<file path="src/rtl/thcattus_frame_packer_if.sv">
// Sample-in / AXI-Stream frame-out bundle for the frame packer.
// The master modport is the packer's view; the slave modport is the view of its neighbours.
interface thcattus_frame_packer_if #(
    parameter int FIFO_DEPTH = 4
);
    logic                        sample_valid;
    logic [31:0]                 sample_runup;
    logic [15:0]                 sample_residue;
    logic [7:0]                  sample_flags;
    logic                        m_axis_tvalid;
    logic                        m_axis_tready;
    logic [95:0]                 m_axis_tdata;
    logic [7:0]                  drop_count;
    logic [$clog2(FIFO_DEPTH):0] fifo_level;

    modport master (
        input  sample_valid, sample_runup, sample_residue, sample_flags, m_axis_tready,
        output m_axis_tvalid, m_axis_tdata, drop_count, fifo_level
    );

    modport slave (
        output sample_valid, sample_runup, sample_residue, sample_flags, m_axis_tready,
        input  m_axis_tvalid, m_axis_tdata, drop_count, fifo_level
    );
endinterface

</file>
<file path="src/rtl/thcattus_frame_packer.sv">
// Packs conversion results into 12-byte checksummed frames; sample at edge N is queued at edge N+1.
// Never stalls the sampler: a result that finds the FIFO full (and no pop that cycle) is dropped and counted.
module thcattus_frame_packer #(
    parameter int         FIFO_DEPTH = 4,
    parameter logic [7:0] SYNC_BYTE  = 8'hA5,
    parameter int         DATA_WIDTH = 12
) (
    input  logic                    axis_aclk,
    input  logic                    axis_arestn,
    thcattus_frame_packer_if.master bus
);
    localparam int PW = $clog2(FIFO_DEPTH);
    localparam int LW = PW + 1;

    if (DATA_WIDTH != 12) begin : g_bad_width
        $error("thcattus_frame_packer: DATA_WIDTH must be 12");
    end
    if (FIFO_DEPTH < 2 || (FIFO_DEPTH & (FIFO_DEPTH - 1)) != 0) begin : g_bad_depth
        $error("thcattus_frame_packer: FIFO_DEPTH must be a power of 2, at least 2");
    end

    logic          r_s1_vld;
    logic [7:0]    r_s1_seq;
    logic [7:0]    r_s1_flags;
    logic [31:0]   r_s1_runup;
    logic [15:0]   r_s1_residue;
    logic [7:0]    r_seq;
    logic [7:0]    r_drop_cnt;
    logic [PW-1:0] r_wr_ptr;
    logic [PW-1:0] r_rd_ptr;
    logic [LW-1:0] r_level;
    logic [95:0]   r_mem [FIFO_DEPTH];

    logic [79:0]   w_body;
    logic [7:0]    w_sum;
    logic [7:0]    w_xor;
    logic [95:0]   w_frame;
    logic          w_vld;
    logic          w_pop;
    logic          w_push;
    logic          w_drop;

    // Byte 9 carries the drop count as it stands when this frame is formed.
    assign w_body = {r_drop_cnt, r_s1_residue, r_s1_runup, r_s1_flags, r_s1_seq, SYNC_BYTE};

    always_comb begin
        w_sum = 8'h00;
        w_xor = 8'h00;
        for (int k = 0; k < 10; k++) begin
            w_sum = w_sum + w_body[8*k +: 8];
            w_xor = w_xor ^ w_body[8*k +: 8];
        end
    end

    assign w_frame = {w_xor ^ w_sum, w_sum, w_body};

    assign w_vld  = (r_level != '0);
    assign w_pop  = w_vld && bus.m_axis_tready;
    // A pop frees the slot this same edge, so a full FIFO can still take the frame.
    assign w_push = r_s1_vld && ((r_level != LW'(FIFO_DEPTH)) || w_pop);
    assign w_drop = r_s1_vld && !w_push;

    always_ff @(posedge axis_aclk or negedge axis_arestn) begin
        if (!axis_arestn) begin
            r_s1_vld     <= 1'b0;
            r_s1_seq     <= 8'h00;
            r_s1_flags   <= 8'h00;
            r_s1_runup   <= 32'h0;
            r_s1_residue <= 16'h0;
            r_seq        <= 8'h00;
        end else begin
            r_s1_vld <= bus.sample_valid;
            if (bus.sample_valid) begin
                r_s1_seq     <= r_seq;
                r_s1_flags   <= bus.sample_flags;
                r_s1_runup   <= bus.sample_runup;
                r_s1_residue <= bus.sample_residue;
                r_seq        <= r_seq + 8'd1;
            end
        end
    end

    always_ff @(posedge axis_aclk or negedge axis_arestn) begin
        if (!axis_arestn) begin
            r_drop_cnt <= 8'h00;
        end else if (w_push) begin
            r_drop_cnt <= 8'h00;
        end else if (w_drop && r_drop_cnt != 8'hFF) begin
            r_drop_cnt <= r_drop_cnt + 8'd1;
        end
    end

    always_ff @(posedge axis_aclk or negedge axis_arestn) begin
        if (!axis_arestn) begin
            r_wr_ptr <= '0;
            r_rd_ptr <= '0;
            r_level  <= '0;
        end else begin
            if (w_push) r_wr_ptr <= r_wr_ptr + PW'(1);
            if (w_pop)  r_rd_ptr <= r_rd_ptr + PW'(1);
            if (w_push && !w_pop)      r_level <= r_level + LW'(1);
            else if (!w_push && w_pop) r_level <= r_level - LW'(1);
        end
    end

    // Storage needs no reset: the level gates everything read out of it.
    always_ff @(posedge axis_aclk) begin
        if (w_push) r_mem[r_wr_ptr] <= w_frame;
    end

    assign bus.m_axis_tvalid = w_vld;
    assign bus.m_axis_tdata  = w_vld ? r_mem[r_rd_ptr] : 96'h0;
    assign bus.drop_count    = r_drop_cnt;
    assign bus.fifo_level    = r_level;
endmodule

</file>
<file path="src/flat_wrapper.sv">
// flat-port wrapper written by rule: the top's interface ports become plain ports
module thcattus_frame_packer_flat 
#(
    parameter int         FIFO_DEPTH = 4,
    parameter logic [7:0] SYNC_BYTE  = 8'hA5,
    parameter int         DATA_WIDTH = 12
)
  (axis_aclk, axis_arestn, bus_sample_valid, bus_sample_runup, bus_sample_residue, bus_sample_flags, bus_m_axis_tready, bus_m_axis_tvalid, bus_m_axis_tdata, bus_drop_count, bus_fifo_level);
  thcattus_frame_packer_if #(.FIFO_DEPTH(FIFO_DEPTH)) bus_i ();
  input  logic axis_aclk;
  input  logic axis_arestn;
  input wire logic [$bits(bus_i.sample_valid)-1:0] bus_sample_valid;
  input wire logic [$bits(bus_i.sample_runup)-1:0] bus_sample_runup;
  input wire logic [$bits(bus_i.sample_residue)-1:0] bus_sample_residue;
  input wire logic [$bits(bus_i.sample_flags)-1:0] bus_sample_flags;
  input wire logic [$bits(bus_i.m_axis_tready)-1:0] bus_m_axis_tready;
  output wire logic [$bits(bus_i.m_axis_tvalid)-1:0] bus_m_axis_tvalid;
  output wire logic [$bits(bus_i.m_axis_tdata)-1:0] bus_m_axis_tdata;
  output wire logic [$bits(bus_i.drop_count)-1:0] bus_drop_count;
  output wire logic [$bits(bus_i.fifo_level)-1:0] bus_fifo_level;
  assign bus_i.sample_valid = bus_sample_valid;
  assign bus_i.sample_runup = bus_sample_runup;
  assign bus_i.sample_residue = bus_sample_residue;
  assign bus_i.sample_flags = bus_sample_flags;
  assign bus_i.m_axis_tready = bus_m_axis_tready;
  assign bus_m_axis_tvalid = bus_i.m_axis_tvalid;
  assign bus_m_axis_tdata = bus_i.m_axis_tdata;
  assign bus_drop_count = bus_i.drop_count;
  assign bus_fifo_level = bus_i.fifo_level;
  thcattus_frame_packer #(.FIFO_DEPTH(FIFO_DEPTH), .SYNC_BYTE(SYNC_BYTE), .DATA_WIDTH(DATA_WIDTH)) u_core (.axis_aclk(axis_aclk), .axis_arestn(axis_arestn), .bus(bus_i));
endmodule
</file>
<file path="config.mk">
export PLATFORM = asap7
export DESIGN_NAME = thcattus_frame_packer_flat
export DESIGN_NICKNAME = d
export VERILOG_FILES = /design/src/rtl/thcattus_frame_packer_if.sv /design/src/rtl/thcattus_frame_packer.sv /design/src/flat_wrapper.sv
export SDC_FILE = /design/constraint.sdc
export NUM_CORES = 1
export LEC_CHECK = 0
export ABC_AREA = 1
export BUFFER_PORTS_ARGS = -buffer_cell BUFx4_ASAP7_75t_R
export CORE_ASPECT_RATIO = 0.75
export CORE_MARGIN = 1.2
export CORE_UTILIZATION = 65
export CORNER = BC
export CTS_BUF_LIST = BUFx8_ASAP7_75t_R BUFx16f_ASAP7_75t_R
export DETAILED_ROUTE_END_ITERATION = 16
export HOLD_SLACK_MARGIN = 3.0
export PLACE_DENSITY = 0.92
export SLEW_MARGIN = 25
export SYNTH_ARGS = -nofsm -noshare
export SYNTH_HDL_FRONTEND = slang
export SYNTH_SLANG_ARGS = --single-unit
</file>
<file path="constraint.sdc">
# times in ps, capacitances in fF
create_clock -name axis_aclk -period 1680 [get_ports axis_aclk]
set_input_delay 84 -clock axis_aclk [delete_from_list [all_inputs] [get_ports axis_aclk]]
set_output_delay 84 -clock axis_aclk [all_outputs]
set_load 0.5 [all_outputs]
</file>
Yosys cells after proc, flatten, opt, wreduce, memory -nomap -nowiden
Memories as Yosys holds them, arrays and structs flattened.
Index checks and enable logic that the tools add are counted.
{"block": "totals", "reg_bits": 88, "ram_bits": 352, "input_bits": 60, "out_inout_bits": 108, "word_cells": 57, "n_memories": 1}
{"block": "op_classes", "n_addsub": 15, "eq_ne": 2, "n_mux": 7, "bitwise": 10, "reduce_logical": 12}
{"memory": "u_core.r_mem", "depth": 4, "width": 88, "rd": 1, "rd_clocked_by_memory_dff": 0, "write_ports": 1, "line_no": "thcattus_frame_packer.sv:32", "source": "logic [95:0] r_mem [FIFO_DEPTH];"}
{"operator": "96-bit two-way mux", "n": 1}
{"operator": "8-bit XOR", "n": 9}
{"operator": "8-bit adder", "n": 8}
{"operator": "8-bit by 1-bit adder with 8-bit output, second input constant", "n": 2}
{"operator": "8-bit two-way mux", "n": 2}
{"operator": "8-bit adder, first input constant", "n": 1}
{"operator": "8-bit inequality test, second input constant", "n": 1}
{"operator": "1-bit logical AND", "n": 6}
{"operator": "3-bit two-way mux", "n": 2}
{"operator": "2-bit by 1-bit adder with 2-bit output, second input constant", "n": 2}
{"operator": "4-bit inverter", "n": 1}
{"operator": "2-bit nonzero test", "n": 2}
{"operator": "3-bit by 1-bit adder with 3-bit output, second input constant", "n": 1}
{"operator": "3-bit inequality test, second input constant", "n": 1}
{"operator": "3-bit nonzero test", "n": 1}
{"operator": "3-bit by 1-bit subtractor with 3-bit output, second input constant", "n": 1}
{"operator": "1-bit logical NOT", "n": 2}
{"operator": "1-bit two-way mux", "n": 2}
{"operator": "1-bit logical OR", "n": 1}

Longest topological paths before layout
Gate-level depths: netlist (run 1).
{"block": "logic_depth", "ltp_word": 10, "ltp_mapped": 20, "ltp_nobuf": 20}

Worst setup path before layout (run 1)
No wires, ideal clock.
{"block": "synth_path", "path_kind": "register to register", "startpoint": "register u_core.r_s1_runup[10]", "endpoint": "memory u_core.r_mem[1][83] in the netlist's numbering", "setup_ps": 11.3, "arrival_ps": 546.5, "required_ps": 1668.7, "setup_slack_ps": 1122.3, "path_stages_with_launch": 14, "n_path_buf": 0, "synth_period_minus_slack_ps": 557.7, "cell_sequence": "DFFASRHQNx1 INVx1 FAx1 FAx1 FAx1 INVx1 FAx1 FAx1 NAND3x2 FAx1 XOR2x2 XOR2x2 AND2x2 AOI21x1"}
{"block": "synth_via", "elab_chain_cells": 7}
{"element": "start, declared", "line_no": "thcattus_frame_packer.sv:25", "source": "logic [31:0] r_s1_runup;"}
{"element": "start signal, assigned", "line_no": "thcattus_frame_packer.sv:76", "source": "r_s1_runup <= bus.sample_runup;"}
{"element": "8-bit adder (6 in a row)", "line_no": "thcattus_frame_packer.sv:50", "source": "w_sum = w_sum + w_body[8*k +: 8];"}
{"element": "net u_core.w_frame[83]", "line_no": "thcattus_frame_packer.sv:37", "source": "logic [95:0] w_frame;"}
{"element": "8-bit XOR", "line_no": "thcattus_frame_packer.sv:55", "source": "assign w_frame = {w_xor ^ w_sum, w_sum, w_body};"}
{"element": "end, declared", "line_no": "thcattus_frame_packer.sv:32"}
The timed path passes the listed nets, and every way through them passes these cells.

Final worst setup path (run 1)
{"block": "layout_path", "startpoint": "register u_core.r_s1_runup[10]", "endpoint": "memory u_core.r_mem[0][83] in the netlist's numbering"}
Same word-level chain as after synthesis.

==> results of run 1 <==
[worst reg2reg max path, stage by stage (launching register included)]
cell         delay [ps]
DFFASRHQNx1          47
INVx1                23
FAx1                 73
FAx1                 65
FAx1                 41
INVx1                15
FAx1                 51
FAx1                 84
NAND3x2              38
FAx1                 84
XOR2x2               41
XOR2x2               23
AND2x2               17
AOI21x1              10
[metrics by stage]
stage               utilization [%]  instance area (um^2)
floorplan                         -                   304
global placement               69.2                   314
detailed placement             69.2                   314
CTS                            71.0                   322
global route                   71.3                   324
finish                         71.3                   324
[cell families after synthesis]
kind of cell,count (synthesis),synth area share (%)
DFF,436,44.9
AOI/OAI and AO/OA,876,28.2
adders and majority gates,45,3.06
xor gates and xnor gates,71,3.80
other,2,0.0291
and+or+nand+nor,480,14.2
buffers and inverters,287,5.84
[flip-flops by register name (all words and copies together), names as in the netlist]
signal and count:
u_core.r_mem 348, u_core.r_s1_runup 32, u_core.r_s1_residue 16, u_core.bus.drop_count 8, u_core.r_s1_flags 8, u_core.r_s1_seq 8
u_core.r_seq 8, u_core.bus.fifo_level 3, u_core.r_rd_ptr 2, u_core.r_wr_ptr 2, u_core.r_s1_vld 1
[routing by layer]
layer	vias up	part of all wire, %	track usage (%)
M7	-	0	0
M6	0	0	0
M5	0	2.8	2.19
M4	177	15	2.95
M3	1677	50	28.4
M2	10700	32	32.1
M1	7275	-	-
[worst max-delay path by stage]
stage	start	to	slack (ps)
floorplan	u_core.r_s1_runup[10]$_DFFE_PN0P_	u_core.r_mem[1][83]$_DFFE_PP_	1122
global placement	u_core.r_s1_runup[10]$_DFFE_PN0P_	u_core.r_mem[3][83]$_DFFE_PP_	1076
detailed placement	u_core.r_s1_runup[10]$_DFFE_PN0P_	u_core.r_mem[1][83]$_DFFE_PP_	1068
CTS	u_core.r_s1_runup[10]$_DFFE_PN0P_	u_core.r_mem[2][83]$_DFFE_PP_	1061
global route	u_core.r_s1_runup[10]$_DFFE_PN0P_	u_core.r_mem[0][83]$_DFFE_PP_	1034
finish	u_core.r_s1_runup[10]$_DFFE_PN0P_	u_core.r_mem[0][83]$_DFFE_PP_	1052
[area by class of cell]
| type | count | area [um^2] |
|---|---|---|
| clock inverter | 12 | 1.12 |
| tie | 93 | 4.07 |
| tap | 136 | 3.97 |
| sequential | 436 | 135 |
| clock buffer | 25 | 7.00 |
| fill | 2067 | 131 |
| multi-input combinational | 1472 | 148 |
| timing repair buffer | 177 | 19.0 |
| inverter | 116 | 5.19 |
[synthesized netlist by cell type]
| cell type | instances | area (um^2) |
|---|---|---|
| XNOR2x2 | 8 | 1.28 |
| AO22x1 | 1 | 0.131 |
| AO21x1 | 604 | 52.8 |
| AO221x1 | 1 | 0.146 |
| XOR2x2 | 61 | 9.78 |
| NOR3x1 | 1 | 0.160 |
| OA21x2 | 3 | 0.306 |
| FAx1 | 45 | 9.19 |
| AND3x1 | 12 | 1.05 |
| AOI221x1 | 1 | 0.204 |
| NAND2x2 | 1 | 0.146 |
| AOI21x1 | 260 | 30.3 |
| NAND3x2 | 1 | 0.292 |
| DFFHQNx1 | 348 | 101 |
| AND2x2 | 180 | 15.7 |
| OR2x2 | 1 | 0.0875 |
| XOR2x1 | 2 | 0.350 |
| AO32x1 | 2 | 0.233 |
| OAI21x1 | 4 | 0.467 |
| INVx1 | 115 | 5.03 |
| NAND3x1 | 3 | 0.481 |
| TIEHIx1 | 1 | 0.0437 |
| TIELOx1 | 1 | 0.0437 |
| NAND2x1 | 10 | 0.875 |
| INVx2 | 1 | 0.0583 |
| NOR2x2 | 2 | 0.292 |
| OR3x1 | 1 | 0.0875 |
| NOR2x1 | 268 | 23.4 |
| BUFx2 | 171 | 12.5 |
| DFFASRHQNx1 | 88 | 33.4 |
[cell usage in the layout, fill, tap and decap left out, types with 5 or more instances in the layout]
cell type	Yosys	routed
BUFx16f	0	22
TIELOx1	1	5
BUFx8	0	7
INVx3	0	7
NOR2x1	268	266
INVx2	1	8
BUFx4	0	162
BUFx3	0	7
XNOR2x2	8	8
AND2x2	180	180
AND3x1	12	9
INVx1	115	110
FAx1	45	45
DFFHQNx1	348	348
NAND2x1	10	10
AOI21x1	260	260
XOR2x2	61	61
DFFASRHQNx1	88	88
TIEHIx1	1	88
AO21x1	604	604
==> flow_metrics.tcl, run 1 <==
set metrics [dict create \
    slew_headroom_pct 12.2 \
    seq_area_frac_synth_pct 44.9 \
    end_kind "flop" \
    die_y_um 21.0 \
    cpLargestDelayFamily "adder cells" \
    setup_viol 0 \
    diodes 0 \
    via_per_inst 8.05 \
    tightest_slew_ps 281 \
    crit_fanout 5 \
    grt.total_usage_pct 13.5 \
    wl_per_cell_um 2.61 \
    vias 19900 \
    drt_iter0_markers 605 \
    clock-sinks 436 \
    netlist_instances 2197 \
    io_pins 168 \
    drt_pass1_iterations 4 \
    ctsRootBufferMaster "BUFx8" \
    cts_hold_buf 0 \
    drc 0 \
    setup_ws_ps 1052 \
    drive_above_1_share_pct 20.7 \
    cts_inserted_buffers 21 \
    grt_overflow 0 \
    cap_viol_max_count 0 \
    max_clock_freq_ghz 1.59 \
    core_um2 454 \
    syn_area_um2 300 \
    finClkSkew_ps 8.78 \
    hold_ws_ps 22.6 \
    cts_tree "built" \
    yosysUniqueCellTypes 30 \
    clk_pin_slew_worst_paths_ps 19 \
    grt_pass1_wl_mm 9.96 \
    first_global_vias 18400 \
    worst-path-stages 13 \
    regToRegSetupSlack_ps 1052 \
    clockBufferDepth 3 \
    fin_crit_sh_pct 37.4 \
    clock_latency_ps 72 \
    finish.net_count 2422 \
    synth.ff_latch_count 436 \
    r2r_start "u_core.r_s1_runup[10]$_DFFE_PN0P_" \
    critPathBufInv 2 \
    rows 68 \
    crit_type "flop to flop" \
    reg2reg_to "u_core.r_mem[0][83]$_DFFE_PP_" \
    detail-route-antenna-nets 0 \
    outcome "completed" \
    htreeDepth 1 \
    ys_warn_count 1 \
    finalWirelength_mm 6.45 \
    dp_cells 2426 \
    m4_length_um 977 \
    cp_data_required_time_ps 1733 \
    hold_path.class "input pin to asynchronous set/reset pin" \
    place_hpwl_mm 4.16 \
    path_cells "INVx1 > FAx1 > FAx1 > FAx1 > INVx1 > FAx1 > FAx1 > NAND3x2 > FAx1 > XOR2x2 > XOR2x2 > AND2x2 > AOI21x1" \
    finalHoldViolCount 0 \
    rsz0062_at_grt "no" \
    syn_to_final_growth_pct 7.72 \
    m2_length_mm 2.07 \
    wl_m3_mm 3.22 \
    fin_cells 2467 \
    cp_slowest_cell "FAx1" \
    place_congestion 0.578 \
    syn_area_per_cell_um2 0.137 \
    start_kind "flop" \
    cts_setup_buffers 0 \
    cts_resized 0 \
    crit_top_cell "FAx1" \
    dp_slack_ps 1068 \
    setup_tns_ps 0 \
    finalMaxSlewViolations 0 \
    die-area_um2 572 \
    max_stage_delay_ps 84 \
    grt_max_degree 134 \
    rr_worst_depth 13 \
    portBuffers 162 \
    critical_path_arrival_ps 681 \
    die_w_um 27.2 \
    start_util_pct 66.2 \
    layout_min_cycle_time_ps 628 \
]
Power of run 1 is left out: the tool's default activity adds up to more than one toggle a clock period on the data nets, which glitch-free logic cannot reach.
==> run 2, diff against run 1 <==
CORE_UTILIZATION = 61   (was 65)
PLACE_DENSITY = 0.87   (was 0.92)
clock period = 610 ps   (was 1680 ps; I/O delays follow)
==> run 2 against run 1 <==
Utilization decreased by 1.2 points. Clock skew increased by 3.5 ps. Design area grew 4.5%. Hold slack worse by 16 ps. Critical path depth increased by 1. Register-to-register slack got worse by 1000 ps. Non-clock buffer count rose by 180. Setup slack worse by 1000 ps. Global-route usage barely moved.
==> flow_metrics.tcl, run 2 (synthesized netlist as in run 1, its figures left out) <==
set metrics [dict create \
    outcome "completed" \
    clockBufferDepth 3 \
    syn_to_final_growth_pct 12.6 \
    holdPathStages 5 \
    end_kind "flop" \
    clock-sinks 436 \
    finalMaxSlewViolations 0 \
    io_pins 168 \
    hold_path.class "input pin to flop" \
    finish.net_count 2603 \
    drive_above_1_share_pct 26.4 \
    drc 0 \
    fin_crit_sh_pct 94.9 \
    wl_per_cell_um 2.55 \
    hold_end "u_core.r_s1_runup[21]$_DFFE_PN0P_" \
    regToRegSetupSlack_ps 31 \
    critical_path_arrival_ps 633 \
    place_hpwl_mm 4.33 \
    core_um2 483 \
    nFillCells 2117 \
    critPathLaunch "u_core.r_s1_residue[1]$_DFFE_PN0P_" \
    crit_fanout 6 \
    layout_min_cycle_time_ps 579 \
    cts_tree "built" \
    ctsRootBufferMaster "BUFx8" \
    die-area_um2 606 \
    start_util_pct 62.2 \
    htreeDepth 1 \
    r2r_start "u_core.r_s1_residue[1]$_DFFE_PN0P_" \
    tightest_slew_ps 234 \
    rr_worst_depth 14 \
    portBuffers 162 \
    grt.total_usage_pct 13.5 \
    drt_pass1_iterations 6 \
    layout_common_cells "AO21x1, DFFHQNx1, NOR2x1" \
    finalWirelength_mm 6.86 \
    setup_tns_ps 0 \
    first_global_vias 19500 \
    crit_type "flop to flop" \
    setup_viol 0 \
    cap_viol_max_count 0 \
    die_y_um 21.6 \
    reg2reg_to "u_core.r_mem[1][83]$_DFFE_PP_" \
    top_register "u_core.r_mem" \
    diodes 0 \
    cts_resized 0 \
    vias 20800 \
    largest_reg_flops 348 \
    finalHoldViolCount 0 \
    grt_max_degree 99 \
    largestRegisters "u_core.r_mem x348, u_core.r_s1_runup x32, u_core.r_s1_residue x16" \
    slew_headroom_pct 26.8 \
    hp-start "bus_sample_runup[21]" \
    cts_inserted_buffers 22 \
    clock_latency_ps 77 \
    cp_data_required_time_ps 664 \
    mostFrequentLayoutCell "AO21x1" \
    cts_hold_buf 172 \
    via_per_inst 7.75 \
    detail-route-antenna-nets 0 \
    grt_pass1_wl_mm 10.6 \
    cts_setup_buffers 0 \
    finClkSkew_ps 12.3 \
    drt_iter0_markers 486 \
    rows 70 \
    die_w_um 28.0 \
    start_kind "flop" \
    max_clock_freq_ghz 1.73 \
    grt_overflow 0 \
    place_congestion 0.599 \
    rsz0062_at_grt "no" \
    clk_pin_slew_worst_paths_ps 18 \
]
[run 2: area by class of cell]
class | instances | area [um^2] | share of cell area [%]
multi-input cells | 1472 | 148 | 43.9
well taps | 176 | 5.13 | 1.52
repair buffers | 357 | 31.4 | 9.29
inverters | 116 | 5.19 | 1.53
flip-flops and latches | 436 | 135 | 39.9
clock inverters | 13 | 1.40 | 0.414
tie cells | 93 | 4.07 | 1.20
clock buffers | 27 | 7.79 | 2.30
[run 2: metrics by stage]
step	std cells	setup WS, ps	hold slack [ps]	cell area [um^2]	utilization [%]
final	2690	31.3	6.24	338	70.1
after global routing	2690	15.1	3.77	338	70.1
after CTS	2689	38.5	3.31	338	70.0
after detailed placement	2477	43.2	35.4	316	65.5
after global placement	2477	53.6	35.0	316	65.5
after floorplan	2288	52.3	13.6	304	-
[run 2: how the worst max path moves through the flow]
stage / end / cells past startpoint
2_1_floorplan: u_core.r_mem[3][83]$_DFFE_PP_ / 13
3_3_place_gp: u_core.r_mem[2][83]$_DFFE_PP_ / 14
3_5_place_dp: u_core.r_mem[3][83]$_DFFE_PP_ / 14
4_1_cts: u_core.r_mem[1][83]$_DFFE_PP_ / 14
5_1_grt: u_core.r_mem[3][83]$_DFFE_PP_ / 14
6_report: u_core.r_mem[1][83]$_DFFE_PP_ / 14
[run 2: worst max-delay path: stages (launching register included)]
cell and delay [ps]:
DFFASRHQNx1 61, FAx1 63, INVx1 22, FAx1 54, FAx1 27, INVx1 16
FAx1 52, FAx1 85, NAND3x2 37, FAx1 45, BUFx3 21, XOR2x2 26
XOR2x2 21, AND2x2 16, AOI21x1 9
[run 2: layer usage]
layer / share of wire, % / global-route usage, % / wire length, um / up-vias
M7: 0 / 0 / 0 / -
M6: 0.073 / 0 / 5 / 0
M5: 2.8 / 2.28 / 192 / 2
M4: 14 / 3.13 / 944 / 195
M3: 50 / 28.8 / 3450 / 1680
M2: 33 / 31.2 / 2260 / 11300
M1: - / - / - / 7636
Power of run 2 is left out for the same reason.
==> run 3, diff against run 2 <==
PLACE_DENSITY = 0.82   (was 0.87)
==> run 3 against run 2 <==
Design area down 0.12%. Non-clock buffer count up 2. Utilization down 0.082 points. Fmax down 0.25%. Via count down 0.95%. Global-route usage down 0.25 points. Clock-buffer cell count down 2. Critical endpoint is now u_core.r_mem[2][83]$_DFFE_PP_. Highest routed layer is now M5.
==> flow_metrics.tcl, run 3 (synthesized netlist as in run 1, its figures left out) <==
set metrics [dict create \
    largestRegisters "u_core.r_mem x348, u_core.r_s1_runup x32, u_core.r_s1_residue x16" \
    vias 20600 \
    cts_resized 0 \
    grt.total_usage_pct 13.2 \
    rsz0062_at_grt "no" \
    drt_pass1_iterations 6 \
    largest_reg_flops 348 \
    cp_data_required_time_ps 665 \
    rows 70 \
    grt_overflow 0 \
    drc 0 \
    clock-sinks 436 \
    drt_iter0_markers 453 \
    mostFrequentLayoutCell "AO21x1" \
    outcome "completed" \
    top_register "u_core.r_mem" \
    fin_cells 2690 \
    holdPathStages 5 \
    reg2reg_to "u_core.r_mem[2][83]$_DFFE_PP_" \
    critical_path_arrival_ps 635 \
    max_clock_freq_ghz 1.72 \
    first_global_vias 19200 \
    nFillCells 2266 \
    fin_crit_sh_pct 95.1 \
    dp_cells 2479 \
    detail-route-antenna-nets 0 \
    grt_max_degree 101 \
    hold_path.class "input pin to flop" \
    start_kind "flop" \
    cts_tree "built" \
    crit_fanout 6 \
    finClkSkew_ps 9.96 \
    syn_to_final_growth_pct 12.5 \
    hold_ws_ps 8.21 \
    setup_tns_ps 0 \
    via_per_inst 7.67 \
    r2r_start "u_core.r_s1_residue[9]$_DFFE_PN0P_" \
    finish.net_count 2604 \
    grt_pass1_wl_mm 10.4 \
    cts_inserted_buffers 21 \
    finalHoldViolCount 0 \
    wl_per_cell_um 2.50 \
    clock_latency_ps 73 \
    place_hpwl_mm 4.31 \
    cap_viol_max_count 0 \
    multiInputGateArea_um2 148 \
    cp-endpoint "u_core.r_mem[2][83]$_DFFE_PP_" \
    wl_m3_mm 3.37 \
    crit_type "flop to flop" \
    tightest_slew_ps 261 \
    finalMaxSlewViolations 0 \
    diodes 0 \
    core_um2 483 \
    finalWirelength_mm 6.73 \
    regArea_um2 135 \
    die-area_um2 606 \
    start_util_pct 62.2 \
    clk_pin_slew_worst_paths_ps 20 \
    htreeDepth 1 \
    m4_length_um 869 \
    io_pins 168 \
    regToRegSetupSlack_ps 30 \
    drive_above_1_share_pct 26.5 \
    layout_common_cells "AO21x1, DFFHQNx1, NOR2x1" \
    ctsRootBufferMaster "BUFx8" \
    die_y_um 21.6 \
    m2_length_mm 2.35 \
    rr_worst_depth 14 \
    slew_headroom_pct 18.4 \
    portBuffers 162 \
    place_congestion 0.584 \
    clockBufferDepth 3 \
    end_kind "flop" \
    layout_min_cycle_time_ps 580 \
    critPathLaunch "u_core.r_s1_residue[9]$_DFFE_PN0P_" \
    setup_viol 0 \
    die_w_um 28.0 \
]
## run 3: changes by cell type in the layout (fill, tap and decap cells not counted), sizes merged
cell / delta
CKINVDC: -1
INV: +1
## run 3: routing by layer
layer  up-vias  global-route usage, %  part of all wire (%)
M1        7636                      -                     -
M2       11400                   31.5                    35
M3        1474                   28.0                    50
M4         179                   2.98                    13
M5           0                   1.64                   2.0
M6           0                      0                     0
M7           -                      0                     0
## run 3: how the worst min path moves through the flow
stage	startpoint	end	slack, ps
after floorplan	axis_arestn	u_core.bus.drop_count[0]$_DFFE_PN0P_	14
after global placement	u_core.r_mem[2][55]$_DFFE_PP_	u_core.r_mem[2][55]$_DFFE_PP_	35
after detailed placement	u_core.r_mem[3][13]$_DFFE_PP_	u_core.r_mem[3][13]$_DFFE_PP_	35
after CTS	bus_sample_residue[15]	u_core.r_s1_residue[15]$_DFFE_PN0P_	3
after global routing	bus_sample_runup[28]	u_core.r_s1_runup[28]$_DFFE_PN0P_	7
final	bus_sample_runup[6]	u_core.r_s1_runup[6]$_DFFE_PN0P_	8
## run 3: per-stage QoR
stage | area (um^2) | utilization (%) | setup slack, ps
finish | 338 | 70.0 | 29.9
global route | 338 | 70.0 | 14.4
detailed placement | 317 | 65.6 | 38.6
CTS | 337 | 69.8 | 33.7
floorplan | 304 | - | 52.3
global placement | 317 | 65.6 | 49.4
## run 3: repair_timing
action	CTS	global route
hold buffers	169	2
setup buffers	0	0
hold endpoints to repair	99	2
## run 3: area by class of cell
type	instances	area share, %
well taps	176	1.52
flip-flops and latches	436	39.9
tie cells	93	1.20
clock inverters	13	0.354
clock buffers	25	2.07
inverters	116	1.54
repair buffers	359	9.48
multi-input cells	1472	43.9
## run 3: worst max-delay path, stage by stage, from the launching register on
cell and delay [ps]:
DFFASRHQNx1 60, FAx1 67, INVx1 23, FAx1 55, FAx1 28, INVx1 15, FAx1 51, FAx1 85
NAND3x2 36, FAx1 46, BUFx3 21, XOR2x2 26, XOR2x2 22, AND2x2 16, AOI21x1 9
Power of run 3 is left out for the same reason.
